File: src/rtl/fft1024_pkg.sv
// Shared constants for the 1024-point FFT datapath: input word width, butterfly
// output width, and the radix-4 block geometry. Used by the 4:1 input
// deserializer, this radix-4 butterfly and the later FFT stages.
package fft1024_pkg;

  // Signed two's-complement width of each real/imag input word.
  localparam int unsigned WORDLENGTH = 16;
  // A radix-4 butterfly adds four words, so it grows by two bits.
  localparam int unsigned OUTLENGTH  = WORDLENGTH + 2;

  // Complex words per radix-4 block; this is also the minimum accept spacing.
  localparam int unsigned BlockLen   = 4;
  // Width of the down-counter that enforces the accept spacing (counts BlockLen-1..0).
  localparam int unsigned SpaceCntW  = 2;

endpackage

File: src/rtl/r4_bfly_p4s1_if.sv
// Block-level bus of the radix-4 butterfly: four parallel complex input words
// with a block strobe, and one serial complex output word with bin index,
// valid and a sticky overrun flag.
//   master : producer/consumer side (drives in_valid and data_in*)
//   slave  : butterfly side (drives data_out*, out_valid, out_index, overrun)
interface r4_bfly_p4s1_if #(
  parameter int unsigned WORDLENGTH = fft1024_pkg::WORDLENGTH
);
  localparam int unsigned OUTLENGTH = WORDLENGTH + 2;

  logic                        in_valid;
  logic signed [WORDLENGTH-1:0] data_in0_re, data_in1_re, data_in2_re, data_in3_re;
  logic signed [WORDLENGTH-1:0] data_in0_im, data_in1_im, data_in2_im, data_in3_im;
  logic signed [OUTLENGTH-1:0]  data_out_re, data_out_im;
  logic                        out_valid;
  logic [1:0]                  out_index;
  logic                        overrun;

  modport master (
    output in_valid,
    output data_in0_re, data_in1_re, data_in2_re, data_in3_re,
    output data_in0_im, data_in1_im, data_in2_im, data_in3_im,
    input  data_out_re, data_out_im, out_valid, out_index, overrun
  );

  modport slave (
    input  in_valid,
    input  data_in0_re, data_in1_re, data_in2_re, data_in3_re,
    input  data_in0_im, data_in1_im, data_in2_im, data_in3_im,
    output data_out_re, data_out_im, out_valid, out_index, overrun
  );

endinterface

File: src/rtl/p4s1_1.sv
// 4:1 parallel-to-serial converter for complex words. A load captures four
// words; word 0 appears on the next enabled cycle and words 1..3 follow on the
// three enabled cycles after that, with index_o = 0..3 and valid_o high.
// After the last word the data and index hold their values with valid_o low.
//   clk_i, rst_ni    : clock, asynchronous active-low reset
//   enable_i         : global clock-enable; low holds every register
//   load_i           : capture x_re_i/x_im_i (wins over an ongoing shift)
//   x_re_i, x_im_i   : four parallel complex words
//   data_re_o/_im_o  : serial complex word
//   valid_o, index_o : word qualifier and its position 0..3
module p4s1_1
  import fft1024_pkg::*;
#(
  parameter int unsigned OUTLENGTH = fft1024_pkg::OUTLENGTH
) (
  input  logic                        clk_i,
  input  logic                        rst_ni,
  input  logic                        enable_i,
  input  logic                        load_i,
  input  logic signed [OUTLENGTH-1:0] x_re_i [BlockLen],
  input  logic signed [OUTLENGTH-1:0] x_im_i [BlockLen],
  output logic signed [OUTLENGTH-1:0] data_re_o,
  output logic signed [OUTLENGTH-1:0] data_im_o,
  output logic                        valid_o,
  output logic [1:0]                  index_o
);

  logic signed [OUTLENGTH-1:0] data_re_q, data_re_d, data_im_q, data_im_d;
  // Words still waiting to be shifted out, next one at element 0.
  logic signed [OUTLENGTH-1:0] hold_re_q [BlockLen-1];
  logic signed [OUTLENGTH-1:0] hold_re_d [BlockLen-1];
  logic signed [OUTLENGTH-1:0] hold_im_q [BlockLen-1];
  logic signed [OUTLENGTH-1:0] hold_im_d [BlockLen-1];
  logic [1:0]                  index_q, index_d;
  logic                        valid_q, valid_d;

  always_comb begin
    data_re_d = data_re_q;
    data_im_d = data_im_q;
    hold_re_d = hold_re_q;
    hold_im_d = hold_im_q;
    index_d   = index_q;
    valid_d   = valid_q;
    if (load_i) begin
      data_re_d = x_re_i[0];
      data_im_d = x_im_i[0];
      for (int i = 0; i < BlockLen - 1; i++) begin
        hold_re_d[i] = x_re_i[i+1];
        hold_im_d[i] = x_im_i[i+1];
      end
      index_d = 2'd0;
      valid_d = 1'b1;
    end else if (valid_q) begin
      if (index_q == 2'd3) begin
        // Last word already shown: drop valid, keep data parked on it.
        valid_d = 1'b0;
      end else begin
        data_re_d = hold_re_q[0];
        data_im_d = hold_im_q[0];
        for (int i = 0; i < BlockLen - 2; i++) begin
          hold_re_d[i] = hold_re_q[i+1];
          hold_im_d[i] = hold_im_q[i+1];
        end
        index_d = index_q + 2'd1;
      end
    end
  end

  always_ff @(posedge clk_i or negedge rst_ni) begin
    if (!rst_ni) begin
      data_re_q <= '0;
      data_im_q <= '0;
      hold_re_q <= '{default: '0};
      hold_im_q <= '{default: '0};
      index_q   <= 2'd0;
      valid_q   <= 1'b0;
    end else if (enable_i) begin
      data_re_q <= data_re_d;
      data_im_q <= data_im_d;
      hold_re_q <= hold_re_d;
      hold_im_q <= hold_im_d;
      index_q   <= index_d;
      valid_q   <= valid_d;
    end
  end

  assign data_re_o = data_re_q;
  assign data_im_o = data_im_q;
  assign valid_o   = valid_q;
  assign index_o   = index_q;

endmodule

File: src/rtl/r4_bfly_p4s1.sv
// Radix-4 DIT butterfly with serial output. Accepts four parallel complex words
// a,b,c,d as one block, computes X0..X3 exactly (two register stages) and emits
// them one per enabled cycle, three enabled cycles after acceptance.
// Blocks must be spaced at least 4 enabled cycles apart; an early block is
// dropped and latches the sticky overrun flag.
//   clk    : rising-edge clock
//   rst    : asynchronous active-low reset
//   enable : global clock-enable; low holds all state and ignores in_valid
//   bus    : block input / serial output bus (slave side)
module r4_bfly_p4s1
  import fft1024_pkg::*;
#(
  parameter int unsigned WORDLENGTH = fft1024_pkg::WORDLENGTH
) (
  input logic           clk,
  input logic           rst,
  input logic           enable,
  r4_bfly_p4s1_if.slave bus
);

  localparam int unsigned OUTLENGTH = WORDLENGTH + 2;
  localparam int unsigned SumW      = WORDLENGTH + 1;

  // Enabled cycles left before another block may be accepted; 0 = ready.
  logic [SpaceCntW-1:0] space_q, space_d;
  logic                 accept, early;
  logic                 overrun_q;

  // Stage 1: a+c, a-c, b+d, b-d.
  logic                   v1_q;
  logic signed [SumW-1:0] apc_re_q, apc_im_q, amc_re_q, amc_im_q;
  logic signed [SumW-1:0] bpd_re_q, bpd_im_q, bmd_re_q, bmd_im_q;

  // Stage 2: X0..X3.
  logic                        v2_q;
  logic signed [OUTLENGTH-1:0] x_re_d [BlockLen];
  logic signed [OUTLENGTH-1:0] x_im_d [BlockLen];
  logic signed [OUTLENGTH-1:0] x_re_q [BlockLen];
  logic signed [OUTLENGTH-1:0] x_im_q [BlockLen];

  assign accept = enable & bus.in_valid & (space_q == '0);
  assign early  = enable & bus.in_valid & (space_q != '0);

  always_comb begin
    space_d = space_q;
    if (accept) begin
      space_d = SpaceCntW'(BlockLen - 1);
    end else if (space_q != '0) begin
      space_d = space_q - 1'b1;
    end
  end

  always_ff @(posedge clk or negedge rst) begin
    if (!rst) begin
      space_q   <= '0;
      overrun_q <= 1'b0;
    end else if (enable) begin
      space_q <= space_d;
      if (early) overrun_q <= 1'b1;
    end
  end

  always_ff @(posedge clk or negedge rst) begin
    if (!rst) begin
      v1_q     <= 1'b0;
      apc_re_q <= '0;
      apc_im_q <= '0;
      amc_re_q <= '0;
      amc_im_q <= '0;
      bpd_re_q <= '0;
      bpd_im_q <= '0;
      bmd_re_q <= '0;
      bmd_im_q <= '0;
    end else if (enable) begin
      v1_q <= accept;
      // Dropped blocks never reach the sum registers.
      if (accept) begin
        apc_re_q <= SumW'(bus.data_in0_re) + SumW'(bus.data_in2_re);
        apc_im_q <= SumW'(bus.data_in0_im) + SumW'(bus.data_in2_im);
        amc_re_q <= SumW'(bus.data_in0_re) - SumW'(bus.data_in2_re);
        amc_im_q <= SumW'(bus.data_in0_im) - SumW'(bus.data_in2_im);
        bpd_re_q <= SumW'(bus.data_in1_re) + SumW'(bus.data_in3_re);
        bpd_im_q <= SumW'(bus.data_in1_im) + SumW'(bus.data_in3_im);
        bmd_re_q <= SumW'(bus.data_in1_re) - SumW'(bus.data_in3_re);
        bmd_im_q <= SumW'(bus.data_in1_im) - SumW'(bus.data_in3_im);
      end
    end
  end

  // X1 = (a-c) - j(b-d), X3 = (a-c) + j(b-d).
  always_comb begin
    x_re_d[0] = OUTLENGTH'(apc_re_q) + OUTLENGTH'(bpd_re_q);
    x_im_d[0] = OUTLENGTH'(apc_im_q) + OUTLENGTH'(bpd_im_q);
    x_re_d[1] = OUTLENGTH'(amc_re_q) + OUTLENGTH'(bmd_im_q);
    x_im_d[1] = OUTLENGTH'(amc_im_q) - OUTLENGTH'(bmd_re_q);
    x_re_d[2] = OUTLENGTH'(apc_re_q) - OUTLENGTH'(bpd_re_q);
    x_im_d[2] = OUTLENGTH'(apc_im_q) - OUTLENGTH'(bpd_im_q);
    x_re_d[3] = OUTLENGTH'(amc_re_q) - OUTLENGTH'(bmd_im_q);
    x_im_d[3] = OUTLENGTH'(amc_im_q) + OUTLENGTH'(bmd_re_q);
  end

  always_ff @(posedge clk or negedge rst) begin
    if (!rst) begin
      v2_q   <= 1'b0;
      x_re_q <= '{default: '0};
      x_im_q <= '{default: '0};
    end else if (enable) begin
      v2_q <= v1_q;
      if (v1_q) begin
        x_re_q <= x_re_d;
        x_im_q <= x_im_d;
      end
    end
  end

  p4s1_1 #(
    .OUTLENGTH (OUTLENGTH)
  ) u_p4s1_1 (
    .clk_i     (clk),
    .rst_ni    (rst),
    .enable_i  (enable),
    .load_i    (v2_q),
    .x_re_i    (x_re_q),
    .x_im_i    (x_im_q),
    .data_re_o (bus.data_out_re),
    .data_im_o (bus.data_out_im),
    .valid_o   (bus.out_valid),
    .index_o   (bus.out_index)
  );

  assign bus.overrun = overrun_q;

endmodule

File: src/flat_wrapper.sv
// flat-port wrapper written by rule: the top's interface ports become plain ports
module r4_bfly_p4s1_flat import fft1024_pkg::*;
#(
  parameter int unsigned WORDLENGTH = fft1024_pkg::WORDLENGTH
)
  (clk, rst, enable, bus_in_valid, bus_data_in0_re, bus_data_in1_re, bus_data_in2_re, bus_data_in3_re, bus_data_in0_im, bus_data_in1_im, bus_data_in2_im, bus_data_in3_im, bus_data_out_re, bus_data_out_im, bus_out_valid, bus_out_index, bus_overrun);
  r4_bfly_p4s1_if #(.WORDLENGTH(WORDLENGTH)) bus_i ();
  input logic clk;
  input logic rst;
  input logic enable;
  input wire logic [$bits(bus_i.in_valid)-1:0] bus_in_valid;
  input wire logic [$bits(bus_i.data_in0_re)-1:0] bus_data_in0_re;
  input wire logic [$bits(bus_i.data_in1_re)-1:0] bus_data_in1_re;
  input wire logic [$bits(bus_i.data_in2_re)-1:0] bus_data_in2_re;
  input wire logic [$bits(bus_i.data_in3_re)-1:0] bus_data_in3_re;
  input wire logic [$bits(bus_i.data_in0_im)-1:0] bus_data_in0_im;
  input wire logic [$bits(bus_i.data_in1_im)-1:0] bus_data_in1_im;
  input wire logic [$bits(bus_i.data_in2_im)-1:0] bus_data_in2_im;
  input wire logic [$bits(bus_i.data_in3_im)-1:0] bus_data_in3_im;
  output wire logic [$bits(bus_i.data_out_re)-1:0] bus_data_out_re;
  output wire logic [$bits(bus_i.data_out_im)-1:0] bus_data_out_im;
  output wire logic [$bits(bus_i.out_valid)-1:0] bus_out_valid;
  output wire logic [$bits(bus_i.out_index)-1:0] bus_out_index;
  output wire logic [$bits(bus_i.overrun)-1:0] bus_overrun;
  assign bus_i.in_valid = bus_in_valid;
  assign bus_i.data_in0_re = bus_data_in0_re;
  assign bus_i.data_in1_re = bus_data_in1_re;
  assign bus_i.data_in2_re = bus_data_in2_re;
  assign bus_i.data_in3_re = bus_data_in3_re;
  assign bus_i.data_in0_im = bus_data_in0_im;
  assign bus_i.data_in1_im = bus_data_in1_im;
  assign bus_i.data_in2_im = bus_data_in2_im;
  assign bus_i.data_in3_im = bus_data_in3_im;
  assign bus_data_out_re = bus_i.data_out_re;
  assign bus_data_out_im = bus_i.data_out_im;
  assign bus_out_valid = bus_i.out_valid;
  assign bus_out_index = bus_i.out_index;
  assign bus_overrun = bus_i.overrun;
  r4_bfly_p4s1 #(.WORDLENGTH(WORDLENGTH)) u_core (.clk(clk), .rst(rst), .enable(enable), .bus(bus_i));
endmodule
File: config.mk
export PLATFORM = asap7
export DESIGN_NAME = r4_bfly_p4s1_flat
export DESIGN_NICKNAME = d
export VERILOG_FILES = /design/src/rtl/fft1024_pkg.sv /design/src/rtl/r4_bfly_p4s1_if.sv /design/src/rtl/p4s1_1.sv /design/src/rtl/r4_bfly_p4s1.sv /design/src/flat_wrapper.sv
export SDC_FILE = /design/constraint.sdc
export NUM_CORES = 1
export LEC_CHECK = 0
export BUFFER_PORTS_ARGS = -buffer_cell BUFx2_ASAP7_75t_R
export CORE_MARGIN = 2.5
export CORE_UTILIZATION = 67
export CORNER = TC
export CTS_CLUSTER_DIAMETER = 50
export CTS_CLUSTER_SIZE = 24
export DETAILED_ROUTE_END_ITERATION = 10
export PLACE_DENSITY = 0.88
export SYNTH_ARGS = -nofsm -noshare
export SYNTH_HDL_FRONTEND = slang
export SYNTH_SLANG_ARGS = --single-unit
File: constraint.sdc
# times in ps, capacitances in fF
create_clock -name clk -period 970 [get_ports clk]
set_input_delay 194 -clock clk [delete_from_list [all_inputs] [get_ports clk]]
set_output_delay 194 -clock clk [all_outputs]
set_load 2 [all_outputs]
==> reports/metrics.csv, run 1 <==
metric;value;unit
status;complete, but fails checks;
violated checks;max-slew violations;
crit-path max FO;14;
Initial DRT Pass Iterations;4;
Congestion Overflow GR;0;
# clock sinks;424;
Cell Rows;94;
area leader, netlist;DFFASRHQNx1;
CP endpoint kind;register;
cts bufs inserted;21;
Most used DFF post-synth;DFFASRHQNx1;
Iteration-0 DRC Markers;1118;
RSZ-0062 raised after global routing;no;
Pint;2.25;mW
TNS Setup;0;ps
crit path DAT;628;ps
worst-margin pin slew;359;ps
Slew HR;-0.121;
area grow syn2layout;7.33;%
Fmax achieved;1790;MHz
clock latency at the later pin of the worst-skew pair;95;ps
wire length per cell;2.28;um
Comb pwr share;0.601;
ys async rst share;1.00;
final wirelength;8.93;mm
share of cells above drive strength 1;0.374;
die area;948;um2
Total Power;3.70;mW
vias in the first global route;25500;
WL M4;1.44;mm
Setup Skew;12.3;ps
Sw Share;0.392;
Post-Place Cells;3896;
post-route ant nets;0;
pwr dens;7730;nW/um2
commonest cells in the netlist;424 x DFFASRHQNx1, 343 x INVx1, 330 x AO21x1;
Ports;172;
die height;30.8;um
Final setup viols;0;
Warnings, synthesis;1;
Clock Tree Root;BUFx8;
Synth Register Bits;424;
cts repair resizes;0;
Netlist Area Pre-Place;445;um2
WP data required;1041;ps
vias post-DR;30100;
synth top area cells;DFFASRHQNx1 36%, AO21x1 6.5%, XNOR2x2 6.0%, NAND2x1 5.9%, MAJx2 5.2%;
Reg power frac;0.317;
die width;30.8;um
Synth top area share;0.361;
Initial Util;0.683;
final hold violations;0;
Port Buffers;171;
critical path launch point type;register;
Clock power frac;0.082;
hpwl dp;6.93;mm
final worst path period share;0.575;
global placement routability congestion;0.603;
clk slew on worst S/H paths;24;ps
CTS Buffer Depth;3;
Seq/Total Area, Yosys;0.361;
# diodes;0;
total track usage;0.108;
final cell count without fillers;3919;
DRC Markers;0;
sw power;1.45;mW
synthesized area per cell;0.138;um2
H-tree Lvls;1;
routed length on M2;3.22;mm
Hold-fix buffers, CTS;0;
Post-Syn Instances;3234;
Slew Limit Fails;46;
Crit Path Category;reg -> reg;
Post-CTS Setup Bufs;0;
hold slack;58.5;ps
M3 wire len;4.09;mm
largest net degree at the start of global routing;139;
nets;3848;
fin crit period;558;ps
Hold/Removal Path Class;reg -> reg;
worst IR drop on VDD;0.00332;V
top-count cell post-synth;DFFASRHQNx1;
first-pass GRT wire length;13.7;mm
Yosys cell types;46;
CTS tree;built;
average via count per standard cell;7.67;
max_cap viols;0;
Pleak;312;nW
core area;652;um2
-- worst paths after layout --
kind | start | to | slack (ps) | depth (start not counted)
max | u_core.bpd_re_q[0] | u_core.x_re_q[34] | 412 | 13
min | u_core.x_re_q[19] | u_core.x_re_q[19] | 59 | 1
max reg2reg | u_core.bpd_re_q[0] | u_core.x_re_q[34] | 412 | 13
min reg2reg | u_core.x_re_q[19] | u_core.x_re_q[19] | 59 | 1
max in group asynchronous | rst | u_core.u_p4s1_1.data_im_o[5] | 605 | 2
min in group asynchronous | rst | u_core.u_p4s1_1.data_im_o[12] | 102 | 1
-- logic make-up (layout without fill, tap and decap cells) --
group	count (synthesis)	count (layout)	synth area share
AO/OA/AOI/OAI	914	914	0.225
XOR/XNOR	315	315	0.114
adder cells (fa/ha/maj)	209	209	0.0668
buffers and inverters	531	557	0.0665
flip-flops	424	424	0.361
other	1	424	0.0000982
AND/OR/NAND/NOR	840	840	0.167
-- routing by layer --
metal | global-route usage | vias up | part of all wire
M7 | 0 | - | 0
M5 | 0.0164 | 2 | 0.020
M4 | 0.0316 | 110 | 0.16
M1 | - | 11100 | -
M2 | 0.283 | 16600 | 0.36
M3 | 0.201 | 2208 | 0.46
M6 | 0 | 0 | 0
-- power groups by stage --
stage / registers (mW) / clock network (mW) / logic (mW)
after detailed placement: 1.18 / 0 / 2.21
after global routing: 1.19 / 0.317 / 2.31
after floorplan: 1.09 / 0 / 2.00
after global placement: 1.18 / 0 / 2.18
after CTS: 1.17 / 0.303 / 2.21
final: 1.17 / 0.303 / 2.22
-- final cells by class --
type                       count  area [um2]
tie                          424        18.5
clock inverter                 1       0.321
clock buffer                  21        6.30
fill                        3334         174
sequential                   424         161
tap                          236        6.88
timing repair buffer         188        15.0
multi-input combinational   2278         255
inverter                     347        15.3
-- per-stage QoR --
step | utilization | area, um2 | worst slack, ps
after detailed placement | 0.722 | 471 | 376
after global routing | 0.733 | 478 | 396
after global placement | 0.722 | 471 | 377
after floorplan | - | 464 | 416
after CTS | 0.732 | 478 | 418
final | 0.733 | 478 | 412
-- flip-flops by register name (all words and copies together), names as in the netlist, 17 cells and up --
register	count
u_core.bpd_im_q	17
u_core.u_p4s1_1.data_re_o	18
u_core.u_p4s1_1.hold_re_q	54
u_core.u_p4s1_1.hold_im_q	54
u_core.amc_im_q	17
u_core.bpd_re_q	17
u_core.x_re_q	70
u_core.x_im_q	70
u_core.amc_re_q	17
u_core.u_p4s1_1.data_im_o	18
-- critical path: stages, from the launching register on --
cell	delay, ps
DFFASRHQNx1	117
INVx1	37
NAND2x1	21
FAx1	35
INVx1	18
MAJx2	31
MAJx2	32
AO21x1	30
AO221x1	37
AO221x1	41
MAJx2	33
AOI21x1	16
FAx1	55
AO21x1	25
-- cell usage in the layout, fill, tap and decap left out, types with 4 or more instances in the layout --
master       instances
XNOR2x1             19
BUFx6f               6
BUFx16f             18
AND2x2             173
OAI21x1             24
BUFx3                8
INVx2                4
AO222x2              4
DFFASRHQNx1        424
AO221x1             26
OA22x2              14
AOI21x1             46
BUFx8                4
OR2x2               93
AND4x1              10
AO31x2               7
NAND3x1              4
OR4x1               14
NAND2x1            301
FAx1                32
XNOR2x2            168
OA211x2            146
OR3x1               50
MAJx2              176
AO21x1             329
AO32x1              11
NOR2x1             141
INVx1              342
AND3x1              51
OA31x2              18
AOI22x1              7
BUFx2              170
XOR2x2             128
OA21x2             223
TIEHIx1            424
AOI211x1            16
AO22x1              26
Power figures use the tool's default switching activity.
==> run 2: changes to the inputs <==
- CORE_UTILIZATION: 67 -> 63
- PLACE_DENSITY: 0.88 -> 0.84
- clock period: 970 -> 540 ps (I/O delays scaled with it)
==> run 2 against run 1 <==
Against the previous run:
- the flow now finishes without violations
- first-iteration DRC count shrank 14%
- maximum frequency grew 11%
- critical endpoint unchanged
- core utilization shrank 4.1 points
- setup slack lost 370 ps
- non-clock buffer count grew 16
- largest power group unchanged
- clock power grew 82%
- critical path depth is the same
==> reports/metrics.csv, run 2 (synthesis gave the netlist of run 1 again) <==
metric;value;unit
status;complete, no violations;
DRC Markers;0;
pwr dens;13900;nW/um2
hold slack;17.0;ps
global placement routability congestion;0.601;
nets;3864;
Congestion Overflow GR;0;
die width;31.6;um
post-place setup slack;38.6;ps
CTS tree;built;
die height;31.6;um
hpwl dp;7.23;mm
Crit Path Category;reg -> reg;
clock latency at the later pin of the worst-skew pair;97;ps
final hold violations;0;
share of cells above drive strength 1;0.377;
total track usage;0.107;
TNS Setup;0;ps
RSZ-0062 raised after global routing;no;
Pleak;315;nW
Layout Cell Area excl Fill;480;um2
final worst path period share;0.926;
Fmax achieved;2000;MHz
H-tree Lvls;1;
area grow syn2layout;7.86;%
average via count per standard cell;7.70;
vias post-DR;30400;
crit path DAT;575;ps
Filler cells;3732;
CTS Buffer Depth;3;
cts bufs inserted;21;
Initial DRT Pass Iterations;4;
Total Power;6.67;mW
first-pass GRT wire length;14.1;mm
Port Buffers;171;
final wirelength;9.18;mm
Cell Rows;97;
Clock Tree Root;BUFx8;
most frequent cells in the layout;424 x DFFASRHQNx1, 424 x TIEHIx1, 342 x INVx1, 329 x AO21x1, 301 x NAND2x1;
largest net degree at the start of global routing;215;
# diodes;0;
Hold-fix buffers, CTS;0;
WP data required;614;ps
worst IR drop on VDD;0.00610;V
reg2reg end;u_core.x_re_q[34];
critical path launch point type;register;
die area;998;um2
crit-path max FO;10;
# clock sinks;424;
cts repair resizes;0;
core area;694;um2
Post-CTS Setup Bufs;0;
reg2reg setup slack;40;ps
Slew Limit Fails;0;
Worst Slack Setup Final;39.7;ps
Setup Skew;12.6;ps
Ports;172;
CP endpoint kind;register;
Slew HR;0.181;
Initial Util;0.642;
wire length per cell;2.33;um
vias in the first global route;25900;
biggest regs;u_core.x_im_q x70, u_core.x_re_q x70;
Final setup viols;0;
clk slew on worst S/H paths;18;ps
fin crit period;500;ps
Placement Cell Area;474;um2
post-route ant nets;0;
Hold/Removal Path Class;in -> async;
Iteration-0 DRC Markers;965;
reg-to-reg startpoint;u_core.bpd_re_q[0];
Reg2Reg Depth;13;
max_cap viols;0;
worst-margin pin slew;262;ps
run 2: routing by layer:
layer / wire (um) / up-vias / global-route usage / share of wire
M4: 1450 / 129 / 0.0273 / 0.16
M1: - / 11200 / - / -
M7: 0 / - / 0 / 0
M5: 189 / 0 / 0.0157 / 0.021
M6: 0 / 0 / 0 / 0
M2: 3350 / 16800 / 0.281 / 0.36
M3: 4190 / 2287 / 0.200 / 0.46
run 2: area by class of cell:
class | instances | area (um2) | share of cell area
Clock inverter | 2 | 0.467 | 0.000971
Sequential cell | 424 | 161 | 0.335
Clock buffer | 21 | 6.30 | 0.0131
Tap cell | 243 | 7.09 | 0.0147
Inverter | 347 | 15.3 | 0.0318
Tie cell | 424 | 18.5 | 0.0386
Timing Repair Buffer | 204 | 17.0 | 0.0353
Multi-Input combinational cell | 2278 | 255 | 0.531
run 2: per-stage QoR:
stage           util  instances
6_report       0.692       3943
5_1_grt        0.692       3943
4_1_cts        0.692       3943
3_5_place_dp   0.682       3920
3_3_place_gp   0.682       3920
2_1_floorplan      -       3657
run 2: worst max-delay path by stage:
stage / to / from / cells past startpoint / slack (ps)
6_report: u_core.x_re_q[34] / u_core.bpd_re_q[0] / 13 / 40
5_1_grt: u_core.x_re_q[34] / u_core.bpd_re_q[0] / 13 / 25
4_1_cts: u_core.x_re_q[34] / u_core.bpd_re_q[0] / 13 / 41
3_5_place_dp: u_core.bpd_re_q[15] / bus_data_in3_re[1] / 12 / 39
3_3_place_gp: u_core.bpd_re_q[15] / bus_data_in3_re[1] / 12 / 41
2_1_floorplan: u_core.x_im_q[16] / u_core.bpd_re_q[0] / 14 / 62
run 2: where the power goes:
group	switching, mW	total [mW]	leakage [nW]	internal, mW
Combinational	1.83	4.02	228	2.19
Clock	0.300	0.551	10.3	0.251
Sequential	0.491	2.10	76.8	1.61
run 2: worst max-delay path, stage by stage, from the launching register on:
cell,delay [ps]
DFFASRHQNx1,97
INVx1,29
NAND2x1,19
FAx1,35
INVx1,17
MAJx2,31
MAJx2,32
AO21x1,31
AO221x1,36
AO221x1,40
MAJx2,33
AOI21x1,16
FAx1,38
AO21x1,23
